--- src/rtl/data_bus_target_pkg.sv ---
// Shared definitions for the Tiny DSP data bus target: transfer state encoding and default geometry.
package data_bus_target_pkg;

    typedef enum logic [1:0] {
        T_IDLE  = 2'd0,
        T_SEL   = 2'd1,
        T_WHOLD = 2'd2,
        T_DONE  = 2'd3
    } state_t;

    localparam int unsigned DBT_DATA_W     = 16;
    localparam int unsigned DBT_ADDR_W     = 8;
    localparam int unsigned DBT_DEPTH_LOG2 = 4;
    localparam logic [7:0]  DBT_BASE_ADDR  = 8'h80;

endpackage

--- src/rtl/data_bus_target_regfile.sv ---
// Local word array for the data bus target: async clear, synchronous write, combinational read.
module data_bus_target_regfile #(
    parameter int unsigned DATA_W     = 16,
    parameter int unsigned DEPTH_LOG2 = 4
) (
    input  logic                  clk,
    input  logic                  reset,
    input  logic                  we,
    input  logic [DEPTH_LOG2-1:0] waddr,
    input  logic [DATA_W-1:0]     wdata,
    input  logic [DEPTH_LOG2-1:0] raddr,
    output logic [DATA_W-1:0]     rdata
);

    localparam int unsigned DEPTH = 1 << DEPTH_LOG2;

    logic [DATA_W-1:0] mem [DEPTH];

    always_ff @(posedge clk or posedge reset) begin
        if (reset) begin
            for (int unsigned i = 0; i < DEPTH; i++) begin
                mem[i] <= '0;
            end
        end else if (we) begin
            mem[waddr] <= wdata;
        end
    end

    assign rdata = mem[raddr];

endmodule

--- src/rtl/data_bus_target.sv ---
// Tiny DSP data bus responder: window decode, local register array, master protocol checking.
// Optional write protection input wr_lock is enabled by defining DATA_BUS_TARGET_WRPROT_EN.
module data_bus_target
    import data_bus_target_pkg::*;
#(
    parameter int unsigned       DATA_W     = DBT_DATA_W,
    parameter int unsigned       ADDR_W     = DBT_ADDR_W,
    parameter int unsigned       DEPTH_LOG2 = DBT_DEPTH_LOG2,
    parameter logic [ADDR_W-1:0] BASE_ADDR  = DBT_BASE_ADDR
) (
    input  logic              clk,
    input  logic              reset,
    input  logic              as,
    input  logic              read,
    input  logic              write,
    input  logic              write_h,
    input  logic [ADDR_W-1:0] address,
    input  logic [DATA_W-1:0] wdata,
    output logic [DATA_W-1:0] rdata,
    output logic              sel,
    output logic              busy,
    output logic              err,
`ifdef DATA_BUS_TARGET_WRPROT_EN
    input  logic              wr_lock,
`endif
    input  logic              err_clr
);

    state_t                  state;
    logic [DEPTH_LOG2-1:0]   index;
    logic [DEPTH_LOG2-1:0]   rd_index;
    logic [DATA_W-1:0]       rdq;
    logic [DATA_W-1:0]       wcap;
    logic [DATA_W-1:0]       mem_rdata;
    logic                    hit;
    logic                    lock;
    logic                    mem_we;
    logic                    err_set;

`ifdef DATA_BUS_TARGET_WRPROT_EN
    assign lock = wr_lock;
`else
    assign lock = 1'b0;
`endif

    assign hit      = (address[ADDR_W-1:DEPTH_LOG2] == BASE_ADDR[ADDR_W-1:DEPTH_LOG2]);
    // In T_IDLE the array is read at the incoming address so rdq is valid one cycle after as rises.
    assign rd_index = (state == T_IDLE) ? address[DEPTH_LOG2-1:0] : index;

    data_bus_target_regfile #(
        .DATA_W     (DATA_W),
        .DEPTH_LOG2 (DEPTH_LOG2)
    ) u_regfile (
        .clk   (clk),
        .reset (reset),
        .we    (mem_we),
        .waddr (index),
        .wdata (wdata),
        .raddr (rd_index),
        .rdata (mem_rdata)
    );

    always_comb begin
        mem_we  = 1'b0;
        err_set = 1'b0;
        case (state)
            T_SEL: begin
                if (as) begin
                    if (read && write) begin
                        err_set = 1'b1;
                    end else if (write_h && !write) begin
                        err_set = 1'b1;
                    end else if (write && !read) begin
                        if (sel && lock) err_set = 1'b1;
                        else             mem_we  = sel;
                    end
                end
            end
            T_WHOLD: begin
                if (!as)                              err_set = 1'b1;
                else if (write_h && (wdata != wcap))  err_set = 1'b1;
            end
            default: ;
        endcase
    end

    always_ff @(posedge clk or posedge reset) begin
        if (reset) begin
            state <= T_IDLE;
            index <= '0;
            rdq   <= '0;
            wcap  <= '0;
            sel   <= 1'b0;
            busy  <= 1'b0;
            err   <= 1'b0;
        end else begin
            err <= err_set | (err & ~err_clr);
            case (state)
                T_IDLE: begin
                    if (as) begin
                        index <= address[DEPTH_LOG2-1:0];
                        sel   <= hit;
                        rdq   <= hit ? mem_rdata : '0;
                        state <= T_SEL;
                        busy  <= 1'b1;
                    end
                end
                T_SEL: begin
                    rdq <= sel ? mem_rdata : '0;
                    if (!as) begin
                        state <= T_IDLE;
                        sel   <= 1'b0;
                        busy  <= 1'b0;
                    end else if (read || (write_h && !write)) begin
                        state <= T_DONE;
                    end else if (write) begin
                        wcap  <= wdata;
                        state <= T_WHOLD;
                    end
                end
                T_WHOLD: begin
                    if (!as) begin
                        state <= T_IDLE;
                        sel   <= 1'b0;
                        busy  <= 1'b0;
                    end else if (!write_h) begin
                        state <= T_DONE;
                    end
                end
                T_DONE: begin
                    if (!as) begin
                        state <= T_IDLE;
                        sel   <= 1'b0;
                        busy  <= 1'b0;
                    end
                end
                default: state <= T_IDLE;
            endcase
        end
    end

    assign rdata = (sel && read && (state == T_SEL)) ? rdq : '0;

endmodule

--- config.mk ---
export PLATFORM = ihp-sg13g2
export DESIGN_NAME = data_bus_target
export DESIGN_NICKNAME = d
export VERILOG_FILES = /design/src/rtl/data_bus_target_pkg.sv /design/src/rtl/data_bus_target_regfile.sv /design/src/rtl/data_bus_target.sv
export SDC_FILE = /design/constraint.sdc
export NUM_CORES = 1
export LEC_CHECK = 0
export ABC_AREA = 1
export BUFFER_PORTS_ARGS = -buffer_cell sg13g2_buf_4
export CORE_MARGIN = 20
export CORE_UTILIZATION = 60
export CTS_CLUSTER_SIZE = 5
export DETAILED_ROUTE_END_ITERATION = 8
export PLACE_DENSITY = 0.81
export SYNTH_ARGS = -nofsm -noshare
export SYNTH_HDL_FRONTEND = slang
export SYNTH_SLANG_ARGS = --single-unit
--- constraint.sdc ---
create_clock -name clk -period 10 [get_ports clk]
set_input_delay 2.5 -clock clk [delete_from_list [all_inputs] [get_ports clk]]
set_output_delay 2.5 -clock clk [all_outputs]
set_load 0.03 [all_outputs]
* Yosys cells after proc, flatten, opt, wreduce, memory -nomap -nowiden *
Index checks and enable logic that the tools add are counted.

word-level totals
  register bits after elaboration = 297
  logic and storage cells = 96

operators by class
  order comparisons = 3
  equal/unequal tests = 10
  multiplexer cells = 36
  bitwise gates (word level) = 6
  reduce and logical (&&, ||, !) cells = 18

operator list
  kind                                                                  number
  256-bit bitwise mux                                                   1
  16-bit 2-to-1 mux                                                     7
  16-bit binary-select mux with 4-bit select                            1
  16-bit demux with 4-bit select                                        1
  16-bit case mux with 2 select lines                                   1
  16-bit != test                                                        1
  2-bit 2-to-1 mux                                                      7
  1-bit 2-to-1 mux                                                      13
  5-bit greater-or-equal comparator, second input constant              2
  4-bit NOT with 5-bit output                                           2
  2-bit case mux with 4 select lines                                    1
  4-bit AND reduction                                                   2
  1-bit logical AND                                                     7
  2-bit != test, second input constant                                  3
  1-bit case mux with 2 select lines                                    3
  2-bit AND reduction                                                   3
  5-bit by 1-bit < comparator with 1-bit output, second input constant  1
  2-bit == test, second input constant                                  2
  4-bit == test, second input constant                                  1
  4-bit 2-to-1 mux                                                      1
  4-bit != test, second input constant                                  1
  3-bit != test, second input constant                                  1
  3-bit OR reduction                                                    1
  2-bit by 1-bit == test with 1-bit output, second input constant       1
  7 further kinds                                                       9

* Depth between registers and ports, before layout *
Gate-level depths: netlist of run 1.

  depth in word-level cells = 9
  gate-level depth with buffers = 13

* By module *
Synthesis of run 1 repeated with hierarchy kept, for this count alone.

unflattened totals
  cell total of the unflattened synthesis = 1,758
  area, all modules = 27,165.2 um^2

modules (own cells, without submodules)
  module                   instances  cells each  area each (um^2)  sequential area each (um^2)
  data_bus_target_regfile  1          1,526       23,329.6          12,541.1
  data_bus_target          1          232         3,835.6           2,008.5

* Least setup slack after synthesis of run 1 *
No wires, ideal clock.

  path type = input port to output port
  start = in read
  end = out rdata[10]
  arrival time = 3.005 ns
  required time = 7.500 ns
  slack = 4.495 ns
  cell stages on the path = 3
  buffers on the path = 1
  cells stage by stage = nand2_1 -> buf_1 -> nor2b_1

on the way
  word-level cells in the longest chain between the ends = 3

ends and longest elaborated chain
  what                            line                    source
  start, declared                 data_bus_target.sv:14   input logic read,
  1-bit logical AND (2 in a row)  data_bus_target.sv:142  assign rdata = (sel && read && (state == T_SEL)) ? rdq : '0;
  16-bit 2-to-1 mux               data_bus_target.sv:142
  end, declared                   data_bus_target.sv:19   output logic [DATA_W-1:0] rdata,

Every way passes these cells.

* Final worst setup path of run 1 *
  start = in read
  end = out rdata[9]

The elaborated chain is that of the path after synthesis.

==> impl_results.md, run 1 <==
- Status: complete, but fails checks
- Failing checks: max-fanout violations
- DR pass1 iterations: 5
- Area Overhead vs Synth: 16.86%
- Crit path largest cell delay: 160 ps
- Clock latency on the worst-skew pair: 390 ps
- Tcrit/Tclk final: 55.36%
- Final WS setup: 4464 ps
- Hold Path Stages: 2
- I/O pins: 50
- Syn Nets: 1778
- Gate Count Post-Synth: 1747
- Sequential area share after synthesis: 54.19%
- Wire length per cell: 29.67 µm
- Worst reg2reg path depth: 14
- Rows: 55
- IO Port Bufs: 49
- Max Clk Rate: 180.6 MHz
- Worst Setup End Kind: output port
- Top delay family on crit path: buffers and inverters
- Worst path bufs/invs: 3
- Share of the synthesized area in the top cell type: 54.19%
- Final cell count without fillers: 1965
- Crit path max fanout: 8
- Via count: 13.25k
- Max clock buf depth: 3
- Hold WC Path Type: flip-flop to flip-flop
- Detailed placer's ending HPWL: 41090 µm
- Total clock sinks: 297
- Post-synthesis xor/xnor area fraction: 0.6487%
- Syn Std Cell Area: 26850 µm²
- CTS root buffer: buf_8
- Post-CTS Resized: 0
- RR Startpoint: state[0]
- Iteration-0 DRC Markers: 954
- RR Endpoint: rdq[11]
- Post-synthesis mux area share: 0%
- Final Hold Fails: 0
- Slew @ Worst Pin: 492.1 ps
- Simple-gate area share of the yosys netlist: 27.48%
- Worst-path clk slew: 20 ps
- Die Span X: 251.5 µm
- Worst setup SP type: input port
- Post-CTS Repair Setup Buffers: 0
- Worst path most repeated cell: buf_4
- Syn avg cell area: 15.37 µm²
- Pins Over Slew Limit: 0
- Ys flop type: dfrbpq_1
- Tap cells: 0
- Util after Layout: 71.46%
- Number of fill cells: 1874
- Yosys reg bits: 297
- Most frequent cells after synthesis: nand2_1, dfrbpq_1, nand3_1, o21ai_1, nand2b_1
- Slowest-stage cell, CP: buf_1
- Remaining DRCs: 0
- Synth unique cells: 20
- First-pass GRT wire length: 90820 µm
- Initial antenna violation count: 0
- Die area: 63270 µm²
- Core area: 43910 µm²
- Worst Path Arrival: 3040 ps
- GRT overflow: 0
- Fin crit period: 5536 ps
- DP Cell Count: 1883
- Total power divided by cell area: 140.3 nW/µm²
- CTS Buf Count: 77
- CTS tree: done
- Die H: 251.5 µm
- R2R Setup Slk: 7340 ps
- Main combinational cell family by area after synthesis: simple AND/OR/NAND/NOR gates
- Clock skew: 6.266 ps
- Area contributors post-synth: dfrbpq_1, nand2_1, nand3_1, o21ai_1, nand2b_1
- Max-fanout violation count: 1
- Ys Warns: 1
- VDD IR max: 0.003340 V
- Count leader, synth: nand2_1
- Leakage Power: 1.030 µW
- MaxCap Viol Count: 0
- Total GRT Usage: 12.23%
- Place WS: 4452 ps
- Vias in the first global route: 12.98k
- Routability cong.: 0.4630
- Worst Hold Launch: u_regfile.mem[107]
- Share of layout cells above drive strength 1: 7.074%
- Leading area contributor after synthesis: dfrbpq_1
- CP Class: input port to output port
- # nets final: 1993
- Vias per cell: 6.745
- Initial Util: 61.15%
- Routed wire length: 58300 µm
- Compound-gate portion of the synthesized area: 9.926%
- Final setup TNS: 0 ps
- CP Data Required Time: 7500 ps
- Final Setup Violations: 0
- Crit-path cells: buf_4 -> nand2_1 -> buf_1 -> nor2b_1 -> buf_4
- Hold buffer count at cts: 0
- Largest net degree at the start of global routing: 17
- N_diodes: 0
- Remaining antenna violation count after routing: 0
- Htree depth: 4
- Hold Path End: u_regfile.mem[107]
- RSZ-0062 raised after global routing: false
- Slew HR: 80.37%
==> area by class of cell <==
cell class / instances / area [µm²] / area share, %
Sequential cell: 297 / 14550 / 46.37
Multi-Input combinational cell: 1207 / 10220 / 32.57
Clock buffer: 82 / 3676 / 11.72
Timing Repair Buffer: 280 / 2388 / 7.610
Inverter: 99 / 546.1 / 1.740
==> metal layers <==
layer	vias to the layer above	wire length, µm	GRT usage (%)
Metal4	14	4629	1.130
Metal1	6395	-	-
Metal3	641	25550	19.00
Metal2	6204	28050	30.04
Metal5	-	83	0
==> placed cells by master (no fill, tap or decap), drive strengths merged <==
| cell | count |
|---|---|
| nor3 | 3 |
| nor2b | 16 |
| inv | 99 |
| nand2 | 441 |
| nand4 | 5 |
| a22oi | 4 |
| xnor2 | 12 |
| dfrbpq | 297 |
| buf | 362 |
| nand3 | 274 |
| a21oi | 19 |
| nand2b | 136 |
| o21ai | 270 |
| nor2 | 26 |
| nor4 | 1 |
==> logic make-up after synthesis <==
logic type                count (synthesis)
AOI/OAI and AO/OA                       293
xor gates and xnor gates                 12
DFF                                     297
buffers and inverters                   243
and+or+nand+nor                         902
==> flip-flops by register name, indices dropped and copies added, names as in the netlist <==
signal	flops
state	2
sel	1
index	4
busy	1
u_regfile.mem	256
rdq	16
wcap	16
err	1
==> worst max path at each step <==
stage          endpoint   from  cells past startpoint
2_1_floorplan      busy  reset                      1
6_report       rdata[9]   read                      5
5_1_grt        rdata[4]   read                      5
3_3_place_gp   rdata[5]   read                      5
3_5_place_dp   rdata[9]   read                      5
4_1_cts        rdata[4]   read                      5
==> tightest hold or removal path, delay by kind of cell (launching register included) <==
| kind | cells | cell delay [ps] |
|---|---|---|
| flip-flops | 1 | 170 |
| AND/OR/NAND/NOR | 1 | 40 |
| AO/OA/AOI/OAI | 1 | 40 |
==> power breakdown <==
group	internal (µW)	switching (µW)
combinational	326	718
sequential	1710	28.9
clock	1170	445
total	3210	1190
==> metrics by stage <==
step / instance area (µm²) / power, µW / hold WS [ps]
floorplan: 26850 / 2464 / 265.4
global placement: 27700 / 2725 / 275.1
detailed placement: 27700 / 2744 / 279.2
CTS: 31380 / 4377 / 286.6
global route: 31380 / 4554 / 298.1
finish: 31380 / 4403 / 285.0
(Power assumes the default switching activity.)
==> inputs of run 2 (changes only) <==
ABC_AREA = 0   (was 1)
clock period = 5.2 ns   (was 10 ns; I/O delays follow)
==> impl_results.md, run 2 <==
- Tap cells: 0 (unchanged)
- Initial Util: 61.60% (+0.45 points)
- RSZ-0062 raised after global routing: false
- Hold WC Path Type: flip-flop to flip-flop
- Slew @ Worst Pin: 587.4 ps (+95.31 ps)
- IO Port Bufs: 49 (unchanged)
- Crit path max fanout: 8 (unchanged)
- Hold Path End: busy
- Share of layout cells above drive strength 1: 11.37% (+4.3 points)
- Total GRT Usage: 11.16% (-1.1 points)
- Top delay family on crit path: buffers and inverters
- Place WS: 1782 ps (-2670 ps)
- Slowest-stage cell, CP: buf_1
- Slew HR: 76.57% (-3.8 points)
- Rows: 54 (-1.8%)
- Most common cell after layout, fill and taps aside: mux2_1
- Worst reg2reg path depth: 11 (-3)
- Leakage Power: 1.045 µW (+1.5%)
- Worst path most repeated cell: buf_4
- Ys Warns: 1 (unchanged)
- Synth unique cells: 34 (+70%)
- Total power: 6810 µW (+55%)
- Max-fanout violation count: 1 (unchanged)
- Remaining antenna violation count after routing: 0 (unchanged)
- Area Overhead vs Synth: 15.34%
- Iteration-0 DRC Markers: 527 (-45%)
- Htree depth: 4 (unchanged)
- R2R Setup Slk: 2680 ps (-4660 ps)
- CTS root buffer: buf_8
- Final setup TNS: 0 ps (unchanged)
- Die Span X: 249.2 µm (-0.94%)
- Vias per cell: 7.328 (+8.6%)
- Hold buffer count at cts: 0 (unchanged)
- Most frequent cells after synthesis: mux2_1, dfrbpq_1, nand2_1, buf_1, nand3_1
- Syn Std Cell Area: 26250 µm² (-2.2%)
- Wire length per cell: 40.14 µm (+35%)
- RR Startpoint: state[0]
- Final WS setup: 1859 ps (-2605 ps)
- Initial antenna violation count: 0 (unchanged)
- CTS Buf Count: 77 (unchanged)
- Detailed placer's ending HPWL: 35630 µm (-13%)
- Largest net degree at the start of global routing: 17 (unchanged)
- Syn Nets: 1153 (-35%)
- Worst Path Arrival: 2040 ps (-1000 ps)
- Max clock buf depth: 3 (unchanged)
- DR pass1 iterations: 5 (unchanged)
- Remaining DRCs: 0 (unchanged)
- CP Data Required Time: 3900 ps (-3600 ps)
- Total clock sinks: 297 (unchanged)
- Syn avg cell area: 23.40 µm² (+52%)
- Routability cong.: 0.4945 (+6.8%)
- Clock skew: 17.76 ps (+11.49 ps)
- Sequential area share after synthesis: 55.42% (+1.2 points)
- Failing checks: max-fanout violations
- Crit-path cells: buf_4 -> and3_1 -> buf_1 -> and2_1 -> buf_4
- Top reg by flops: u_regfile.mem
- Final Setup Violations: 0 (unchanged)
- Final Hold Fails: 0 (unchanged)
- Leading area contributor after synthesis: dfrbpq_1
- WL Metal2: 26280 µm (-6.3%)
- Die H: 249.2 µm (-0.94%)
- CP Class: input port to output port
- Worst Setup End Kind: output port
- Util after Layout: 71.05% (-0.42 points)
- Tcrit/Tclk final: 64.25%
- First-pass GRT wire length: 78080 µm (-14%)
- Vias in the first global route: 9912 (-24%)
- Total power divided by cell area: 224.9 nW/µm² (+60%)
- # nets final: 1321 (-34%)
- CTS tree: done
- Die area: 62090 µm² (-1.9%)
- Metal4 wire len: 1915 µm (-59%)
- Max Clk Rate: 299.3 MHz
- Share of the synthesized area in the top cell type: 55.42% (+1.2 points)
- Worst path bufs/invs: 3 (unchanged)
- Number of fill cells: 1645 (-12%)
- Hold Path Stages: 2 (unchanged)
- VDD IR max: 0.004521 V (+35%)
- Top Registers: u_regfile.mem x256, rdq x16, wcap x16
- Max reg flops: 256 (unchanged)
- Fin crit period: 3341 ps
- Worst-path clk slew: 20 ps (about the same)
- Yosys reg bits: 297 (unchanged)
- Gate Count Post-Synth: 1122 (-36%)
- N_diodes: 0 (unchanged)
- WL Metal3: 23630 µm (-7.5%)
- MaxCap Viol Count: 0 (unchanged)
- Post-CTS Repair Setup Buffers: 0 (unchanged)
- Clock latency on the worst-skew pair: 400 ps (about the same)
- GRT overflow: 0 (unchanged)
- Status: complete, but fails checks
- Routed wire length: 51910 µm (-11%)
- Pins Over Slew Limit: 0 (unchanged)
- Most frequent cells in the layout: mux2_1, dfrbpq_1, buf_1, nand2_1, buf_16
- Ys flop type: dfrbpq_1
- Area contributors post-synth: dfrbpq_1, mux2_1, mux4_1, nand2_1, buf_8
- I/O pins: 50 (unchanged)
- Worst setup SP type: input port
- Core area: 42620 µm² (-2.9%)
- RR Endpoint: rdq[0]
- Worst Hold Launch: busy
- Crit path largest cell delay: 270 ps (+110 ps)
- Via count: 9475 (-29%)
- Post-CTS Resized: 0 (unchanged)
- Count leader, synth: mux2_1
==> run 2: worst register-to-register path, stage delays in order (launching register included) <==
cell      delay [ps]
dfrbpq_1         220
nor2_2           130
buf_1            220
mux2_1           280
buf_1            240
buf_1            250
buf_1            200
buf_1            260
mux2_1           240
a22oi_1          100
nand4_1          180
nand4_1           70
==> run 2: how the worst max path moves through the flow <==
stage	startpoint	end	slack (ps)	depth (start not counted)
floorplan	reset	busy	1160	1
global placement	read	rdata[7]	1790	5
detailed placement	read	rdata[7]	1780	5
CTS	read	rdata[7]	1780	5
global route	read	rdata[7]	1730	5
finish	read	rdata[7]	1860	5
==> run 2: layout make-up <==
type | instances | area, µm² | share of cell area, %
repair buffers | 206 | 1853 | 6.118
inverters | 40 | 221.4 | 0.7310
flip-flops and latches | 297 | 14550 | 48.05
multi-input cells | 668 | 9981 | 32.96
clock buffers | 82 | 3676 | 12.14
==> run 2: cell families after synthesis <==
family / synth area share [%]
flops: 55.42
simple gates: 7.630
compound gates: 2.615
xor+xnor: 0.8846
buf+inv: 6.566
mux: 26.88
==> run 2: stage by stage <==
stage	std cells	area [µm²]	hold slack, ps
6_report	1293	30280	302.4
5_1_grt	1293	30280	314.7
4_1_cts	1293	30280	301.1
3_5_place_dp	1211	26600	295.5
3_3_place_gp	1211	26600	292.2
2_1_floorplan	1122	26260	278.9
==> run 2: layer usage <==
layer / global-route usage, % / share of wire [%]
Metal5: 0.04467 / 0.17
Metal4: 0.1484 / 3.7
Metal3: 18.07 / 46
Metal2: 27.39 / 51
==> run 2: where the power goes <==
part	switching [µW]	internal, µW
Combinational	257	238
Clock	866	2260
Sequential	30.9	3160
==> inputs of run 3 (changes only) <==
ABC_AREA = 1   (was 0)
CORE_UTILIZATION = 55   (was 60)
PLACE_DENSITY = 0.78   (was 0.81)
clock period = 2.9 ns   (was 5.2 ns; I/O delays follow)
==> impl_results.md, run 3 (synthesis gave the netlist of run 1 again) <==
- Area Overhead vs Synth: 17.70%
- Die H: 261.0 µm (+4.7%)
- Hold WC Path Type: flip-flop to flip-flop
- Failing checks: max-fanout violations
- Max Clk Rate: 451.6 MHz
- Total power divided by cell area: 480.1 nW/µm² (+110%)
- Max-fanout violation count: 1 (unchanged)
- N_diodes: 0 (unchanged)
- Multi-input gate area: 10220 µm² (+2.4%)
- Hold Path End: u_regfile.mem[41]
- Total power: 15170 µW (+120%)
- Hold buffer count at cts: 0 (unchanged)
- Max clock buf depth: 3 (unchanged)
- # nets final: 2017 (+53%)
- Worst Path Arrival: 2450 ps (+410 ps)
- WL Metal2: 29370 µm (+12%)
- Wire length per cell: 30.25 µm (-25%)
- Core area: 47470 µm² (+11%)
- Remaining DRCs: 0 (unchanged)
- Clock latency on the worst-skew pair: 390 ps (about the same)
- FF/Latch Area: 14550 µm² (unchanged)
- CTS tree: done
- Initial antenna violation count: 0 (unchanged)
- RR Endpoint: rdq[10]
- Status: complete, but fails checks
- Switching power total: 4069 µW (+250%)
- Clk network pwr share: 36.9% (-8.9 points)
- Die Span X: 261.0 µm (+4.7%)
- Share of layout cells above drive strength 1: 8.044% (-3.3 points)
- Die area: 68100 µm² (+9.7%)
- CP Data Required Time: 3140 ps (-760 ps)
- Clock skew: 4.551 ps (-13.21 ps)
- Tcrit/Tclk final: 76.36%
- Max reg flops: 256 (unchanged)
- Worst Setup End Kind: flip-flop
- Worst-path clk slew: 20 ps (about the same)
- Comb pwr share: 23.5% (+16 points)
- Top Registers: u_regfile.mem x256, rdq x16, wcap x16
- First-pass GRT wire length: 92650 µm (+19%)
- RR Startpoint: state[1]
- Worst Hold Launch: u_regfile.mem[41]
- MaxCap Viol Count: 0 (unchanged)
- DR pass1 iterations: 5 (unchanged)
- R2R Setup Slk: 720 ps (-1960 ps)
- Slew HR: 73.71% (-2.9 points)
- Routed wire length: 60170 µm (+16%)
- Crit path max fanout: 8 (unchanged)
- Worst reg2reg path depth: 11 (unchanged)
- Top reg by flops: u_regfile.mem
- Rows: 57 (+5.6%)
- Slew @ Worst Pin: 659.2 ps (+71.80 ps)
- Remaining antenna violation count after routing: 0 (unchanged)
- GRT overflow: 0 (unchanged)
- Iteration-0 DRC Markers: 958 (+82%)
- Worst setup SP type: input port
- I/O pins: 50 (unchanged)
- IO Port Bufs: 49 (unchanged)
- CTS root buffer: buf_8
- WL Metal3: 26260 µm (+11%)
- Metal4 wire len: 4478 µm (+130%)
- Most frequent cells in the layout: nand2_1, dfrbpq_1, nand3_1, o21ai_1, buf_1
- Post-CTS Resized: 0 (unchanged)
- Place WS: 373.5 ps (-1408 ps)
- Most common cell after layout, fill and taps aside: nand2_1
- Hold Path Stages: 2 (unchanged)
- Reg power frac: 39.6% (-7.3 points)
- Total GRT Usage: 11.50% (+0.33 points)
- Total clock sinks: 297 (unchanged)
- Final setup TNS: 0 ps (unchanged)
- RSZ-0062 raised after global routing: false
- CTS Buf Count: 77 (unchanged)
- Fin crit period: 2214 ps
- Detailed placer's ending HPWL: 43510 µm (+22%)
- Vias per cell: 6.754 (-7.8%)
- CP Class: input port to flip-flop
- Internal Pwr Total: 11100 µW (+96%)
- Final Setup Violations: 0 (unchanged)
- Leakage Power: 1.229 µW (+18%)
- Largest net degree at the start of global routing: 17 (unchanged)
- Tap cells: 0 (unchanged)
- Pins Over Slew Limit: 0 (unchanged)
- Initial Util: 56.56% (-5.0 points)
- Vias in the first global route: 12.99k (+31%)
- Final WS setup: 685.6 ps (-1174 ps)
- Number of fill cells: 2196 (+33%)
- Via count: 13.43k (+42%)
- Post-CTS Repair Setup Buffers: 0 (unchanged)
- Routability cong.: 0.4955 (+0.20%)
- Final Hold Fails: 0 (unchanged)
- Switching share of power: 26.82% (+9.9 points)
- Htree depth: 4 (unchanged)
- VDD IR max: 0.01031 V (+130%)
-- run 3: cell count changes in the layout (fill, tap and decap cells not counted), sizes merged, moves of 9 or more --
cell    delta
mux2     -326
o21ai    +247
a22oi     -25
a21oi     +14
nand4     -12
and2      -22
mux4      -30
nand2b   +130
nand3    +228
nor2b      +9
nor2      +11
buf       +98
inv       +59
nand2    +344
-- run 3: cell type report --
cell class / instances / area share (%)
sequential: 297 / 46.04
multi-input combinational: 1207 / 32.33
clock buffer: 82 / 11.63
timing repair buffer: 304 / 8.255
inverter: 99 / 1.745
-- run 3: worst max-delay path, stage by stage --
cell and delay [ps]:
buf_4 70, inv_1 80, nor3_2 210, inv_2 90
nor3_2 270, nand3_1 580, buf_1 260, o21ai_1 160
-- run 3: how the worst max path moves through the flow --
stage	from	end	slack, ps	depth (start not counted)
floorplan	reset	busy	670	1
global placement	as	u_regfile.mem[159]	400	8
detailed placement	as	u_regfile.mem[153]	370	8
CTS	as	u_regfile.mem[147]	750	8
global route	state[1]	rdq[0]	570	13
finish	as	u_regfile.mem[147]	690	8
-- run 3: stage by stage --
step,util (%),cells,hold WS (ps),area (µm²)
after detailed placement,58.84,1907,279.3,27930
after global placement,58.84,1907,274.5,27930
after CTS,66.58,1989,286.5,31610
final,66.58,1989,282.2,31610
after global routing,66.58,1989,290.1,31610
after floorplan,-,1747,265.4,26860
-- run 3: routing by layer --
layer | global-route usage, % | share of wire (%)
Metal3 | 17.96 | 44
Metal4 | 0.6948 | 7.4
Metal2 | 28.51 | 49
Metal5 | 0 | 0.10
-- run 3: power by group through the flow --
stage	registers (µW)	clock network, µW	logic (µW)
floorplan	6030	0	2400
detailed placement	6050	0	3440
CTS	6010	5580	3490
global route	6030	5750	3920
finish	6010	5590	3570
global placement	6040	0	3370
